### src/rtl/ad9826_pkg.sv
// Shared definitions for the AD9826 serial-port responder.
//   - Frame geometry constants, register address map, FSM state type,
//     and a helper that maps a register address to its LSB in the packed
//     72-bit register file.
package ad9826_pkg;

    localparam int AD9826_FRAME_BITS = 16;
    localparam int AD9826_ADDR_BITS  = 3;
    localparam int AD9826_DATA_BITS  = 9;

    localparam logic [2:0] AD9826_REG_CONFIG    = 3'd0;
    localparam logic [2:0] AD9826_REG_MUX       = 3'd1;
    localparam logic [2:0] AD9826_REG_PGA_RED   = 3'd2;
    localparam logic [2:0] AD9826_REG_PGA_GREEN = 3'd3;
    localparam logic [2:0] AD9826_REG_PGA_BLUE  = 3'd4;
    localparam logic [2:0] AD9826_REG_OFS_RED   = 3'd5;
    localparam logic [2:0] AD9826_REG_OFS_GREEN = 3'd6;
    localparam logic [2:0] AD9826_REG_OFS_BLUE  = 3'd7;

    typedef enum logic [1:0] {
        ST_IDLE,
        ST_ADDR,
        ST_WDATA,
        ST_RDATA
    } ad9826_state_e;

    function automatic logic [6:0] reg_lsb(input logic [2:0] a);
        return 7'(a) * 7'd9;
    endfunction

endpackage

### src/rtl/ad9826_serial_target_pin_sync_edge.sv
// Pin synchronizer with edge detection.
//   clk, rst_n : system clock, async active-low reset
//   pin        : asynchronous input pin
//   level      : synchronized pin level (STAGES flops deep)
//   rise, fall : single-cycle pulses on synchronized level transitions
// RESET_VAL sets the synchronizer reset level so that an idle pin produces
// no spurious edge when reset is released.
module pin_sync_edge #(
    parameter int   STAGES    = 2,
    parameter logic RESET_VAL = 1'b0
) (
    input  logic clk,
    input  logic rst_n,
    input  logic pin,
    output logic level,
    output logic rise,
    output logic fall
);

    logic [STAGES-1:0] sync_q;
    logic              prev_q;

    always_ff @(posedge clk or negedge rst_n) begin
        if (!rst_n) begin
            sync_q <= {STAGES{RESET_VAL}};
            prev_q <= RESET_VAL;
        end else begin
            sync_q <= {sync_q[STAGES-2:0], pin};
            prev_q <= sync_q[STAGES-1];
        end
    end

    assign level = sync_q[STAGES-1];
    assign rise  = level & ~prev_q;
    assign fall  = ~level & prev_q;

endmodule

### src/rtl/ad9826_serial_target.sv
// AD9826 3-wire serial port responder (SLOAD/SCLK/SDATA) holding the eight
// 9-bit registers. Oversamples the pins on clk.
//   ad_sload      : frame select, active low
//   ad_sclk       : serial clock, idle low, data sampled on rise
//   ad_sdata_i    : SDATA pin level
//   ad_sdata_o/oe : SDATA drive value / enable during read data phase
//   regs          : register file, reg[a] = regs[9*a +: 9]
//   wr_strobe     : 1-cycle pulse when a write frame commits
//   wr_addr       : address of last committed write
//   frame_err     : 1-cycle pulse when a frame closes with bit count != 16
//
// state   | meaning
// IDLE    | SLOAD high, waiting for frame start
// ADDR    | shifting R/W, address and don't-care bits (bits 0-6)
// WDATA   | shifting 9 write-data bits into shadow register
// RDATA   | presenting regs[addr] MSB first on SCLK falls
module ad9826_serial_target
    import ad9826_pkg::*;
#(
    parameter int          SYNC_STAGES = 2,
    parameter logic [71:0] REG_RESET   = 72'h0
) (
    input  logic        clk,
    input  logic        rst_n,
    input  logic        ad_sload,
    input  logic        ad_sclk,
    input  logic        ad_sdata_i,
    output logic        ad_sdata_o,
    output logic        ad_sdata_oe,
    output logic [71:0] regs,
    output logic        wr_strobe,
    output logic [2:0]  wr_addr,
    output logic        frame_err
);

    localparam logic [4:0] CNT_HDR_LAST = 5'd6;
    localparam logic [4:0] CNT_FULL     = 5'(AD9826_FRAME_BITS);
    localparam logic [4:0] CNT_SAT      = 5'(AD9826_FRAME_BITS + 1);
    localparam logic [4:0] CNT_RD_LAST  = 5'(AD9826_FRAME_BITS - 1);

    logic sload_lvl, sload_rise, sload_fall;
    logic sclk_lvl, sclk_rise, sclk_fall;
    logic sdata_lvl;

    pin_sync_edge #(.STAGES(SYNC_STAGES), .RESET_VAL(1'b1)) u_sync_sload (
        .clk(clk), .rst_n(rst_n), .pin(ad_sload),
        .level(sload_lvl), .rise(sload_rise), .fall(sload_fall)
    );

    pin_sync_edge #(.STAGES(SYNC_STAGES), .RESET_VAL(1'b0)) u_sync_sclk (
        .clk(clk), .rst_n(rst_n), .pin(ad_sclk),
        .level(sclk_lvl), .rise(sclk_rise), .fall(sclk_fall)
    );

    pin_sync_edge #(.STAGES(SYNC_STAGES), .RESET_VAL(1'b0)) u_sync_sdata (
        .clk(clk), .rst_n(rst_n), .pin(ad_sdata_i),
        .level(sdata_lvl), .rise(), .fall()
    );

    ad9826_state_e state, state_next;
    logic [4:0]    bit_cnt, cnt_eff;
    logic          rw, rw_eff;
    logic [2:0]    addr, addr_eff;
    logic [8:0]    shadow, shadow_eff;
    logic [8:0]    rd_shift;
    logic [71:0]   regs_q;
    logic          do_commit, do_err, do_rd_load;

    // The *_eff values include an SCLK rise arriving in this same cycle, so
    // a frame closing together with its last rise still sees that bit.
    always_comb begin
        state_next = state;
        cnt_eff    = bit_cnt;
        rw_eff     = rw;
        addr_eff   = addr;
        shadow_eff = shadow;
        do_commit  = 1'b0;
        do_err     = 1'b0;
        do_rd_load = 1'b0;

        if (state != ST_IDLE && sclk_rise) begin
            if (bit_cnt != CNT_SAT)
                cnt_eff = bit_cnt + 5'd1;
            if (state == ST_ADDR) begin
                if (bit_cnt == 5'd0)
                    rw_eff = sdata_lvl;
                else if (bit_cnt <= 5'd3)
                    addr_eff = {addr[1:0], sdata_lvl};
                if (bit_cnt == CNT_HDR_LAST) begin
                    state_next = rw ? ST_RDATA : ST_WDATA;
                    do_rd_load = rw;
                end
            end
            if (state == ST_WDATA)
                shadow_eff = {shadow[7:0], sdata_lvl};
        end

        if (sload_fall) begin
            state_next = ST_ADDR;
            do_rd_load = 1'b0;
        end else if (sload_rise) begin
            state_next = ST_IDLE;
            if (state != ST_IDLE) begin
                do_err    = (cnt_eff != CNT_FULL);
                do_commit = (state == ST_WDATA) && (cnt_eff == CNT_FULL);
            end
        end
    end

    always_ff @(posedge clk or negedge rst_n) begin
        if (!rst_n)
            state <= ST_IDLE;
        else
            state <= state_next;
    end

    always_ff @(posedge clk or negedge rst_n) begin
        if (!rst_n) begin
            bit_cnt     <= '0;
            rw          <= 1'b0;
            addr        <= '0;
            shadow      <= '0;
            rd_shift    <= '0;
            regs_q      <= REG_RESET;
            wr_strobe   <= 1'b0;
            wr_addr     <= '0;
            frame_err   <= 1'b0;
            ad_sdata_o  <= 1'b0;
            ad_sdata_oe <= 1'b0;
        end else begin
            wr_strobe <= do_commit;
            frame_err <= do_err;

            if (sload_fall) begin
                bit_cnt <= '0;
                rw      <= 1'b0;
                addr    <= '0;
                shadow  <= '0;
            end else begin
                bit_cnt <= cnt_eff;
                rw      <= rw_eff;
                addr    <= addr_eff;
                shadow  <= shadow_eff;
            end

            if (do_commit) begin
                regs_q[reg_lsb(addr_eff) +: AD9826_DATA_BITS] <= shadow_eff;
                wr_addr <= addr_eff;
            end

            if (do_rd_load)
                rd_shift <= regs_q[reg_lsb(addr_eff) +: AD9826_DATA_BITS];

            // Drive D8..D0 on the falls following rises 7..15; the fall after
            // the 16th rise releases the pin.
            if (sload_rise || sload_fall) begin
                ad_sdata_oe <= 1'b0;
            end else if (state == ST_RDATA && sclk_fall) begin
                if (bit_cnt <= CNT_RD_LAST) begin
                    ad_sdata_oe <= 1'b1;
                    ad_sdata_o  <= rd_shift[8];
                    rd_shift    <= {rd_shift[7:0], 1'b0};
                end else begin
                    ad_sdata_oe <= 1'b0;
                end
            end
        end
    end

    assign regs = regs_q;

endmodule

### config.mk
export PLATFORM = asap7
export DESIGN_NAME = ad9826_serial_target
export DESIGN_NICKNAME = d
export VERILOG_FILES = /design/src/rtl/ad9826_pkg.sv /design/src/rtl/ad9826_serial_target_pin_sync_edge.sv /design/src/rtl/ad9826_serial_target.sv
export SDC_FILE = /design/constraint.sdc
export NUM_CORES = 1
export LEC_CHECK = 0
export BUFFER_PORTS_ARGS = -buffer_cell BUFx2_ASAP7_75t_R
export CORE_MARGIN = 1
export CORE_UTILIZATION = 25
export CORNER = TC
export DETAILED_ROUTE_END_ITERATION = 10
export PLACE_DENSITY = 0.48
export SLEW_MARGIN = 40
export SYNTH_ARGS = -nofsm -noshare
export SYNTH_HDL_FRONTEND = slang
export SYNTH_SLANG_ARGS = --single-unit
### constraint.sdc
# times in ps, capacitances in fF
create_clock -name clk -period 413 [get_ports clk]
set_clock_uncertainty 20 [all_clocks]
set_input_delay 20.65 -clock clk [delete_from_list [all_inputs] [get_ports clk]]
set_output_delay 20.65 -clock clk [all_outputs]
set_load 0.5 [all_outputs]
==> results of run 1 <==
==> layout make-up <==
cell class | count | area [um^2] | share of cell area [%]
Clock inverter | 9 | 0.802 | 0.701
Sequential cell | 116 | 44.0 | 38.5
Timing Repair Buffer | 148 | 12.0 | 10.5
Multi-Input combinational cell | 372 | 39.3 | 34.4
Inverter | 108 | 4.80 | 4.20
Clock buffer | 22 | 4.36 | 3.81
Tie cell | 116 | 5.07 | 4.44
Tap cell | 140 | 4.08 | 3.57
==> worst paths after layout <==
kind / startpoint / endpoint / slack [ps] / cells past startpoint
min in group asynchronous: rst_n / bit_cnt[1]$_DFF_PN0_ / 7 / 7
worst min-delay path: ad_sload / u_sync_sload.sync_q[0]$_DFF_PN1_ / 4 / 6
max in group asynchronous: rst_n / regs[51]$_DFFE_PN0P_ / 255 / 8
worst min register to register: u_sync_sclk.sync_q[0]$_DFF_PN0_ / u_sync_sclk.sync_q[1]$_DFF_PN0_ / 27 / 1
worst max register to register: state[1]$_DFFE_PN0P_ / regs[37]$_DFFE_PN0P_ / 9 / 9
worst max-delay path: state[1]$_DFFE_PN0P_ / regs[37]$_DFFE_PN0P_ / 9 / 9
==> state kept, by name, summed over array words and instances, names as in the netlist, 2 cells and up <==
register,count
u_sync_sload.sync_q,2
shadow,9
addr,3
u_sync_sclk.sync_q,2
rd_shift,9
state,2
u_sync_sdata.sync_q,2
regs,72
wr_addr,3
bit_cnt,5
==> cells in the mapped netlist (4+ instances only) <==
cell type and instances:
AND2x2 33, AND3x1 9, AND4x1 9, AO211x2 6
AO21x1 62, AO31x2 4, AO32x1 11, AOI21x1 14
BUFx2 18, BUFx3 4, BUFx6f 9, DFFASRHQNx1 116
INVx1 107, NAND2x1 43, NOR2x1 52, OA211x2 4
OA21x2 34, OA22x2 9, OAI21x1 15, OAI22x1 22
OR2x2 5, OR3x1 13, OR4x1 10
==> worst max-delay path, stage by stage (launching register included) <==
cell and delay [ps]:
DFFASRHQNx1 77, AO21x1 34, OR5x1 42, OR3x1 41, AO21x2 38, BUFx3 25
OR3x1 33, BUFx6f 29, NAND2x1 15, OA21x2 24
==> layout by cell type, fill, tap and decap left out, drive strengths merged, types with 5 or more instances in the layout <==
cell       netlist  final
OR3             13     13
NOR2            53     53
TIEHI            1    116
DFFASRHQN      116    116
NAND2           43     43
AO21            65     65
OA22             9      9
AND3             9      9
INV            108    117
AND2            33     33
AO211            6      6
BUF             36    170
OR2              5      5
OAI21           15     15
AND4             9      9
AOI21           14     14
AO32            11     11
OA21            34     34
OAI22           22     22
OR4             10     10
==> per-layer routing <==
layer,GRT usage (%),routed length [um],vias up
M7,0,0,-
M5,1.52,51,0
M3,13.4,1220,290
M1,-,-,2484
M6,0,0,0
M4,1.97,133,69
M2,16.7,1120,3909
==> kinds of logic (layout without fill, tap and decap cells) <==
| logic type | Yosys count | after routing | synth area share, % |
|---|---|---|---|
| buffers and inverters | 144 | 287 | 9.41 |
| DFF | 116 | 116 | 47.9 |
| AOI/OAI and AO/OA | 192 | 192 | 24.7 |
| and+or+nand+nor | 179 | 179 | 17.8 |
| other | 1 | 116 | 0.0477 |
| adders and majority gates | 1 | 1 | 0.143 |
==> what timing repair did <==
action / CTS / global route
gates resized for setup: 0 / 5
endpoints found under the setup margin: 0 / 54
endpoints found under the hold margin: 119 / 0
hold buffers: 24 / 0
setup buffers: 0 / 2
==> report_power, final <==
part | switching, mW | internal, mW
clock | 0.152 | 0.228
sequential | 0.00417 | 0.192
combinational | 0.0592 | 0.0331
==> through the flow <==
| step | utilization [%] | cells | power [mW] | instance area [um^2] | setup slack (ps) |
|---|---|---|---|---|---|
| 6_report | 31.6 | 1031 | 0.668 | 114 | 9.46 |
| 5_1_grt | 31.6 | 1031 | 0.689 | 114 | 0.572 |
| 4_1_cts | 31.5 | 1029 | 0.671 | 114 | 2.53 |
| 3_5_place_dp | 29.6 | 974 | 0.288 | 107 | 9.09 |
| 3_3_place_gp | 29.6 | 974 | 0.288 | 107 | 11.9 |
| 2_1_floorplan | - | 748 | 0.265 | 96.8 | 0.00730 |
==> results.yml, run 1 <==
power:
  peakVddDrop_uv: 2180
  p_per_area_nw_per_um2: 5850
  p_leak_nw: 95.1
timing:
  finalSetupViolCount: 0
  holdWs_ps: 4.21
  tightest_slew_ps: 144
  finalSetupTns_ps: 0
  rsz0062_at_grt: "false"
  max_freq_mhz: 2480
  maxSlewHeadroom_pct: 54.9
  final_max_slew_viol_count: 0
  fin_crit_ps: 404
  report.final.hold_viol_count: 0
  final.period_utilization_pct: 97.7
critical_path:
  required_ps: 458
  worstSetupStartpointType: "flop"
  end_kind: "flop"
  worstPathMaxFanout: 18
  arrival_ps: 448
  worstSetupPathType: "reg -> reg"
synth:
  ys_types: 39
  netlist_area_um2: 91.7
  yosysSeqAreaShare_pct: 47.9
  synthCells: 633
  synth_ff_type: "DFFASRHQNx1"
  ys_ff_latch: 116
  synth_top_area_share_pct: 47.9
  synth_area_leader_cell: "DFFASRHQNx1"
  synth-async-reset-ratio_pct: 100
  ys_warn_count: 1
  synth_area_leaders: "DFFASRHQNx1 48%, AO21x1 5.9%, INVx1 5.1%"
  syn_area_per_cell_um2: 0.145
floorplanning:
  die_x_um: 21.2
  dieArea_um2: 448
  die_h_um: 21.2
  row_count: 70
  coreArea_um2: 361
  ios: 84
  start_util_pct: 25.4
worst_hold_path:
  hold_class: "in -> reg"
placed_design:
  finalWeightedCongestion: 0.545
  io_buffers: 83
  place_hpwl_mm: 1.90
global_routing:
  overflow: 0
  first_global_vias: 5949
  grt_pass1_wl_mm: 3.70
  grt_max_degree: 63
  track_usage_pct: 6.86
cts:
  cts_inserted_buffers: 17
  htree_levels: 4
  clock_sinks: 116
  cts_buffer_depth: 2
  clockRootBuffer: "BUFx4"
  cts_tree: "done"
  clk_latency_ps: 85
  path_clk_slew_ps: 15
drt:
  drtIter0Drc: 136
  viasPerCell: 6.55
  via_count: 6752
  drt_first_pass_iters: 3
  postRouteAntennaNets: 0
  drc: 0
  wl_per_cell_um: 2.45
  wirelength_mm: 2.53
layout:
  n_fill_cell: 1795
  num_antenna_cells: 0
  synthToLayoutAreaGrowth_pct: 24.6
  drive_above_1_share_pct: 32.4
  finalNetCount: 884
status:
  status: "finished clean"
run:
  max_cap_viol_count: 0
No activity file was read; power rests on OpenSTA's default activity.
==> run 2: changes to the inputs <==
- PLACE_DENSITY: 0.48 -> 0.47
- clock period: 413 -> 520 ps (I/O delays scaled with it)
==> results.yml, run 2 (synthesis results as in run 1) <==
placed_design:
  dpl.cell_count: 952
  place_hpwl_mm: 1.87
  postPlaceCellArea_um2: 105
  finalWeightedCongestion: 0.546
  io_buffers: 83
global_routing:
  grt_max_degree: 59
  m2_usage_pct: 16.3
  m3_usage_pct: 13.3
  grt_util_m4_pct: 1.99
  grt_pass1_wl_mm: 3.66
  overflow: 0
  first_global_vias: 5882
  track_usage_pct: 6.75
  top_usage_layer: "M2"
drt:
  postRouteAntennaNets: 0
  drt_first_pass_iters: 5
  drtIter0Drc: 223
  viasPerCell: 6.68
  wirelength_mm: 2.50
  via_count: 6710
  drc: 0
  wl_per_cell_um: 2.49
layout:
  fin_cells: 1004
  largest_reg_flops: 72
  finalNetCount: 856
  fin_area_um2: 112
  n_fill_cell: 1794
  utilization_pct: 31.0
  num_antenna_cells: 0
  drive_above_1_share_pct: 29.9
  layout_common_cells: "116 x DFFASRHQNx1, 116 x TIEHIx1, 107 x INVx1"
  synthToLayoutAreaGrowth_pct: 22.1
floorplanning:
  die_h_um: 21.2
  ios: 84
  die_x_um: 21.2
  row_count: 70
  dieArea_um2: 448
  coreArea_um2: 361
  start_util_pct: 25.4
critical_path:
  worstSetupStartpointType: "flop"
  end_kind: "flop"
  crit_top_cell: "OR3x1"
  required_ps: 559
  slowest_delay_ps: 88
  arrival_ps: 507
  slowest_stage: "DFFASRHQNx1"
  worstPathMaxFanout: 9
  path_cells: "AO21x1, OR5x1, OR3x1, AO21x2, INVx5, NAND2x1, OR3x1, OAI22x1"
  worstSetupPathType: "reg -> reg"
timing:
  final.period_utilization_pct: 89.9
  fin_crit_ps: 468
  finalSetupViolCount: 0
  final_max_slew_viol_count: 0
  report.final.hold_viol_count: 0
  rsz0062_at_grt: "false"
  max_freq_mhz: 2140
  holdWs_ps: 7.57
  tightest_slew_ps: 151
  finalSetupTns_ps: 0
  maxSlewHeadroom_pct: 52.8
cts:
  cts_tree: "done"
  clk_latency_ps: 85
  cts_setup_buffers: 0
  htree_levels: 4
  path_clk_slew_ps: 15
  clock_sinks: 116
  cts_inserted_buffers: 17
  cts_buffer_depth: 2
  clockRootBuffer: "BUFx4"
  post_cts_resize_count: 0
  ctsHoldBuffers: 20
run:
  max_cap_viol_count: 0
power:
  peakVddDrop_uv: 2160
  p_leak_nw: 89.6
  p_per_area_nw_per_um2: 4850
status:
  status: "finished clean"
worst_hold_path:
  hold_class: "in -> async"
[run 2: cell count changes in the layout (fill, tap and decap cells not counted), moves of 3 or more]
cell | previous run | this run
BUFx2 | 106 | 103
BUFx3 | 32 | 15
INVx3 | 1 | 5
INVx4 | 7 | 0
BUFx6f | 9 | 1
BUFx8 | 1 | 4
[run 2: final cells by class]
class	count	area, um^2	share of cell area (%)
tie cells	116	5.07	4.53
flip-flops and latches	116	44.0	39.3
clock inverters	5	0.365	0.325
well taps	140	4.08	3.64
clock buffers	27	5.16	4.61
multi-input cells	372	39.1	34.9
inverters	108	4.78	4.27
repair buffers	120	9.48	8.46
[run 2: power breakdown]
group / switching, mW / total, mW / internal [mW] / leakage (nW)
registers: 0.00337 / 0.156 / 0.153 / 16.7
logic: 0.0453 / 0.0678 / 0.0224 / 65.0
clock network: 0.114 / 0.319 / 0.205 / 7.97
total: 0.162 / 0.543 / 0.380 / 89.6
[run 2: stage by stage]
| step | total power [mW] | setup slack [ps] |
|---|---|---|
| after floorplan | 0.211 | 101 |
| after CTS | 0.546 | 55.2 |
| final | 0.543 | 52.3 |
| after global routing | 0.561 | 40.2 |
| after detailed placement | 0.225 | 60.6 |
| after global placement | 0.224 | 60.6 |
[run 2: final timing paths]
check	startpoint	end	slack, ps	cells after the start
setup reg to reg	state[1]$_DFFE_PN0P_	regs[31]$_DFFE_PN0P_	52	8
max in group asynchronous	rst_n	regs[47]$_DFFE_PN0P_	354	8
setup / recovery	state[1]$_DFFE_PN0P_	regs[31]$_DFFE_PN0P_	52	8
hold reg to reg	u_sync_sdata.sync_q[0]$_DFF_PN0_	u_sync_sdata.sync_q[1]$_DFF_PN0_	23	1
hold / removal	rst_n	frame_err$_DFF_PN0_	8	6
min in group clk	ad_sclk	u_sync_sclk.sync_q[0]$_DFF_PN0_	8	6
[run 2: worst max-delay path, delay by kind of cell (launching register included)]
| kind | cells | cell delay (ps) |
|---|---|---|
| simple gates | 4 | 197 |
| flops | 1 | 88 |
| buf+inv | 1 | 21 |
| compound gates | 3 | 110 |
[run 2: metal layers]
layer	vias to the layer above	share of wire, %	wire (um)
M3	290	49	1230
M5	0	2.0	49
M2	3924	44	1100
M6	0	0	0
M4	67	5.1	128
M7	-	0	0
M1	2429	-	-
==> run 3: changes to the inputs <==
- CORE_UTILIZATION: 25 -> 55
- PLACE_DENSITY: 0.47 -> 0.81
- RECOVER_POWER: unset -> 25
==> results.yml, run 3 (synthesis results as in run 1) <==
status:
  status: "finished clean"
drt:
  via_count: 6959
  drt-m2-wl_um: 695
  wirelength_mm: 2.12
  postRouteAntennaNets: 0
  drc: 0
  viasPerCell: 7.28
  m4_length_um: 258
  drt_first_pass_iters: 4
  wl_m3_mm: 1.09
  top_layer: "M5"
  drtIter0Drc: 161
  wl_per_cell_um: 2.22
critical_path:
  slowest_delay_ps: 87
  worstSetupStartpointType: "flop"
  worstSetupPathType: "reg -> reg"
  crit_top_cell: "OR3x1"
  reg2reg_to: "regs[6]$_DFFE_PN0P_"
  r2r-start: "state[1]$_DFFE_PN0P_"
  r2r_slack_ps: 48
  slowest_stage: "OR3x1"
  arrival_ps: 515
  required_ps: 563
  worstPathMaxFanout: 18
  path_cells: "AO21x1, OR5x1, OR3x1, AO21x2, OR3x1, NAND2x1, OA21x2"
  end_kind: "flop"
  rr_worst_depth: 7
  cp-startpoint: "state[1]$_DFFE_PN0P_"
worst_hold_path:
  worstHoldStart: "ad_sclk"
  hold_class: "in -> reg"
  hold-path-cell-count: 6
  min_to: "u_sync_sclk.sync_q[0]$_DFF_PN0_"
cts:
  cts_inserted_buffers: 17
  clockRootBuffer: "BUFx4"
  clk_latency_ps: 84
  cts_tree: "done"
  cts_buffer_depth: 2
  htree_levels: 4
  clock_sinks: 116
  path_clk_slew_ps: 14
placed_design:
  io_buffers: 83
  place_hpwl_mm: 1.55
  dpl_worst_slack_ps: 60.5
  finalWeightedCongestion: 0.623
timing:
  report.final.hold_viol_count: 0
  rsz0062_at_grt: "false"
  final.period_utilization_pct: 90.7
  final_max_slew_viol_count: 0
  fin_crit_ps: 472
  finalSetupViolCount: 0
  tightest_slew_ps: 258
  max_freq_mhz: 2120
  finalSetupTns_ps: 0
  maxSlewHeadroom_pct: 19.4
  setup_ws_ps: 48.4
layout:
  drive_above_1_share_pct: 29.7
  utilization_pct: 67.3
  largest_reg_flops: 72
  layout_common_cells: "116 x DFFASRHQNx1, 116 x TIEHIx1, 108 x BUFx2"
  n_fill_cell: 799
  num_antenna_cells: 0
  finalNetCount: 854
  synthToLayoutAreaGrowth_pct: 19.6
floorplanning:
  die_h_um: 14.9
  start_util_pct: 56.2
  dieArea_um2: 222
  coreArea_um2: 163
  ios: 84
  die_x_um: 14.9
  row_count: 47
power:
  peakVddDrop_uv: 1960
  p_per_area_nw_per_um2: 4670
  p_leak_nw: 87.8
global_routing:
  grt_pass1_wl_mm: 3.26
  first_global_vias: 6213
  grt_max_degree: 59
  overflow: 0
  track_usage_pct: 11.6
run:
  max_cap_viol_count: 0
run 3: cell types whose count changed in the layout (fill, tap and decap cells not counted):
cell	change
BUFx3	-5
BUFx6f	-1
BUFx8	-3
INVx5	+2
BUFx10	-2
INVx3	-1
BUFx2	+5
BUFx12f	-1
INVx4	+4
run 3: power breakdown:
part           internal [mW]  switching (mW)
clock network          0.175           0.116
logic                 0.0211          0.0444
registers              0.153         0.00365
total                  0.349           0.164
run 3: repair_timing:
| item | 4_1_cts | 5_1_grt |
|---|---|---|
| hold buffers | 22 | 0 |
| setup buffers | 0 | 0 |
| resized for setup | 0 | 0 |
| hold endpoints to repair | 61 | 0 |
run 3: how the worst max path moves through the flow:
stage               slack (ps)  depth (start not counted)                   end
global route                42                          7   regs[3]$_DFFE_PN0P_
global placement            71                          7   regs[5]$_DFFE_PN0P_
detailed placement          60                          7   regs[4]$_DFFE_PN0P_
CTS                         58                          7   regs[3]$_DFFE_PN0P_
floorplan                  101                         11  regs[23]$_DFFE_PN0P_
finish                      48                          7   regs[6]$_DFFE_PN0P_
run 3: per-layer routing:
metal | vias to the layer above | track usage (%)
M3 | 628 | 24.2
M6 | 0 | 0
M2 | 3804 | 25.4
M1 | 2425 | -
M5 | 0 | 3.69
M7 | - | 0
M4 | 102 | 3.62
run 3: layout make-up:
| cell class | count | area, um^2 | share of cell area [%] |
|---|---|---|---|
| Sequential cell | 116 | 44.0 | 40.1 |
| Clock buffer | 22 | 4.23 | 3.85 |
| Timing Repair Buffer | 118 | 9.00 | 8.20 |
| Tap cell | 94 | 2.74 | 2.50 |
| Multi-Input combinational cell | 372 | 39.1 | 35.6 |
| Clock inverter | 10 | 0.846 | 0.771 |
| Inverter | 108 | 4.78 | 4.36 |
| Tie cell | 116 | 5.07 | 4.62 |
run 3: through the flow:
step / hold WS (ps) / cell area (um^2) / power [mW] / cells
after floorplan: -20.7 / 96.8 / 0.211 / 748
after global placement: 11.4 / 103 / 0.220 / 900
after detailed placement: 11.5 / 103 / 0.220 / 900
after CTS: 7.12 / 109 / 0.511 / 954
after global routing: 6.91 / 110 / 0.526 / 956
final: 9.30 / 110 / 0.513 / 956
run 3: worst max-delay path, delay by kind of cell, from the launching register on:
kind / cells / cell delay [ps]
AO/OA/AOI/OAI: 3 / 107
flip-flops: 1 / 87
AND/OR/NAND/NOR: 4 / 229
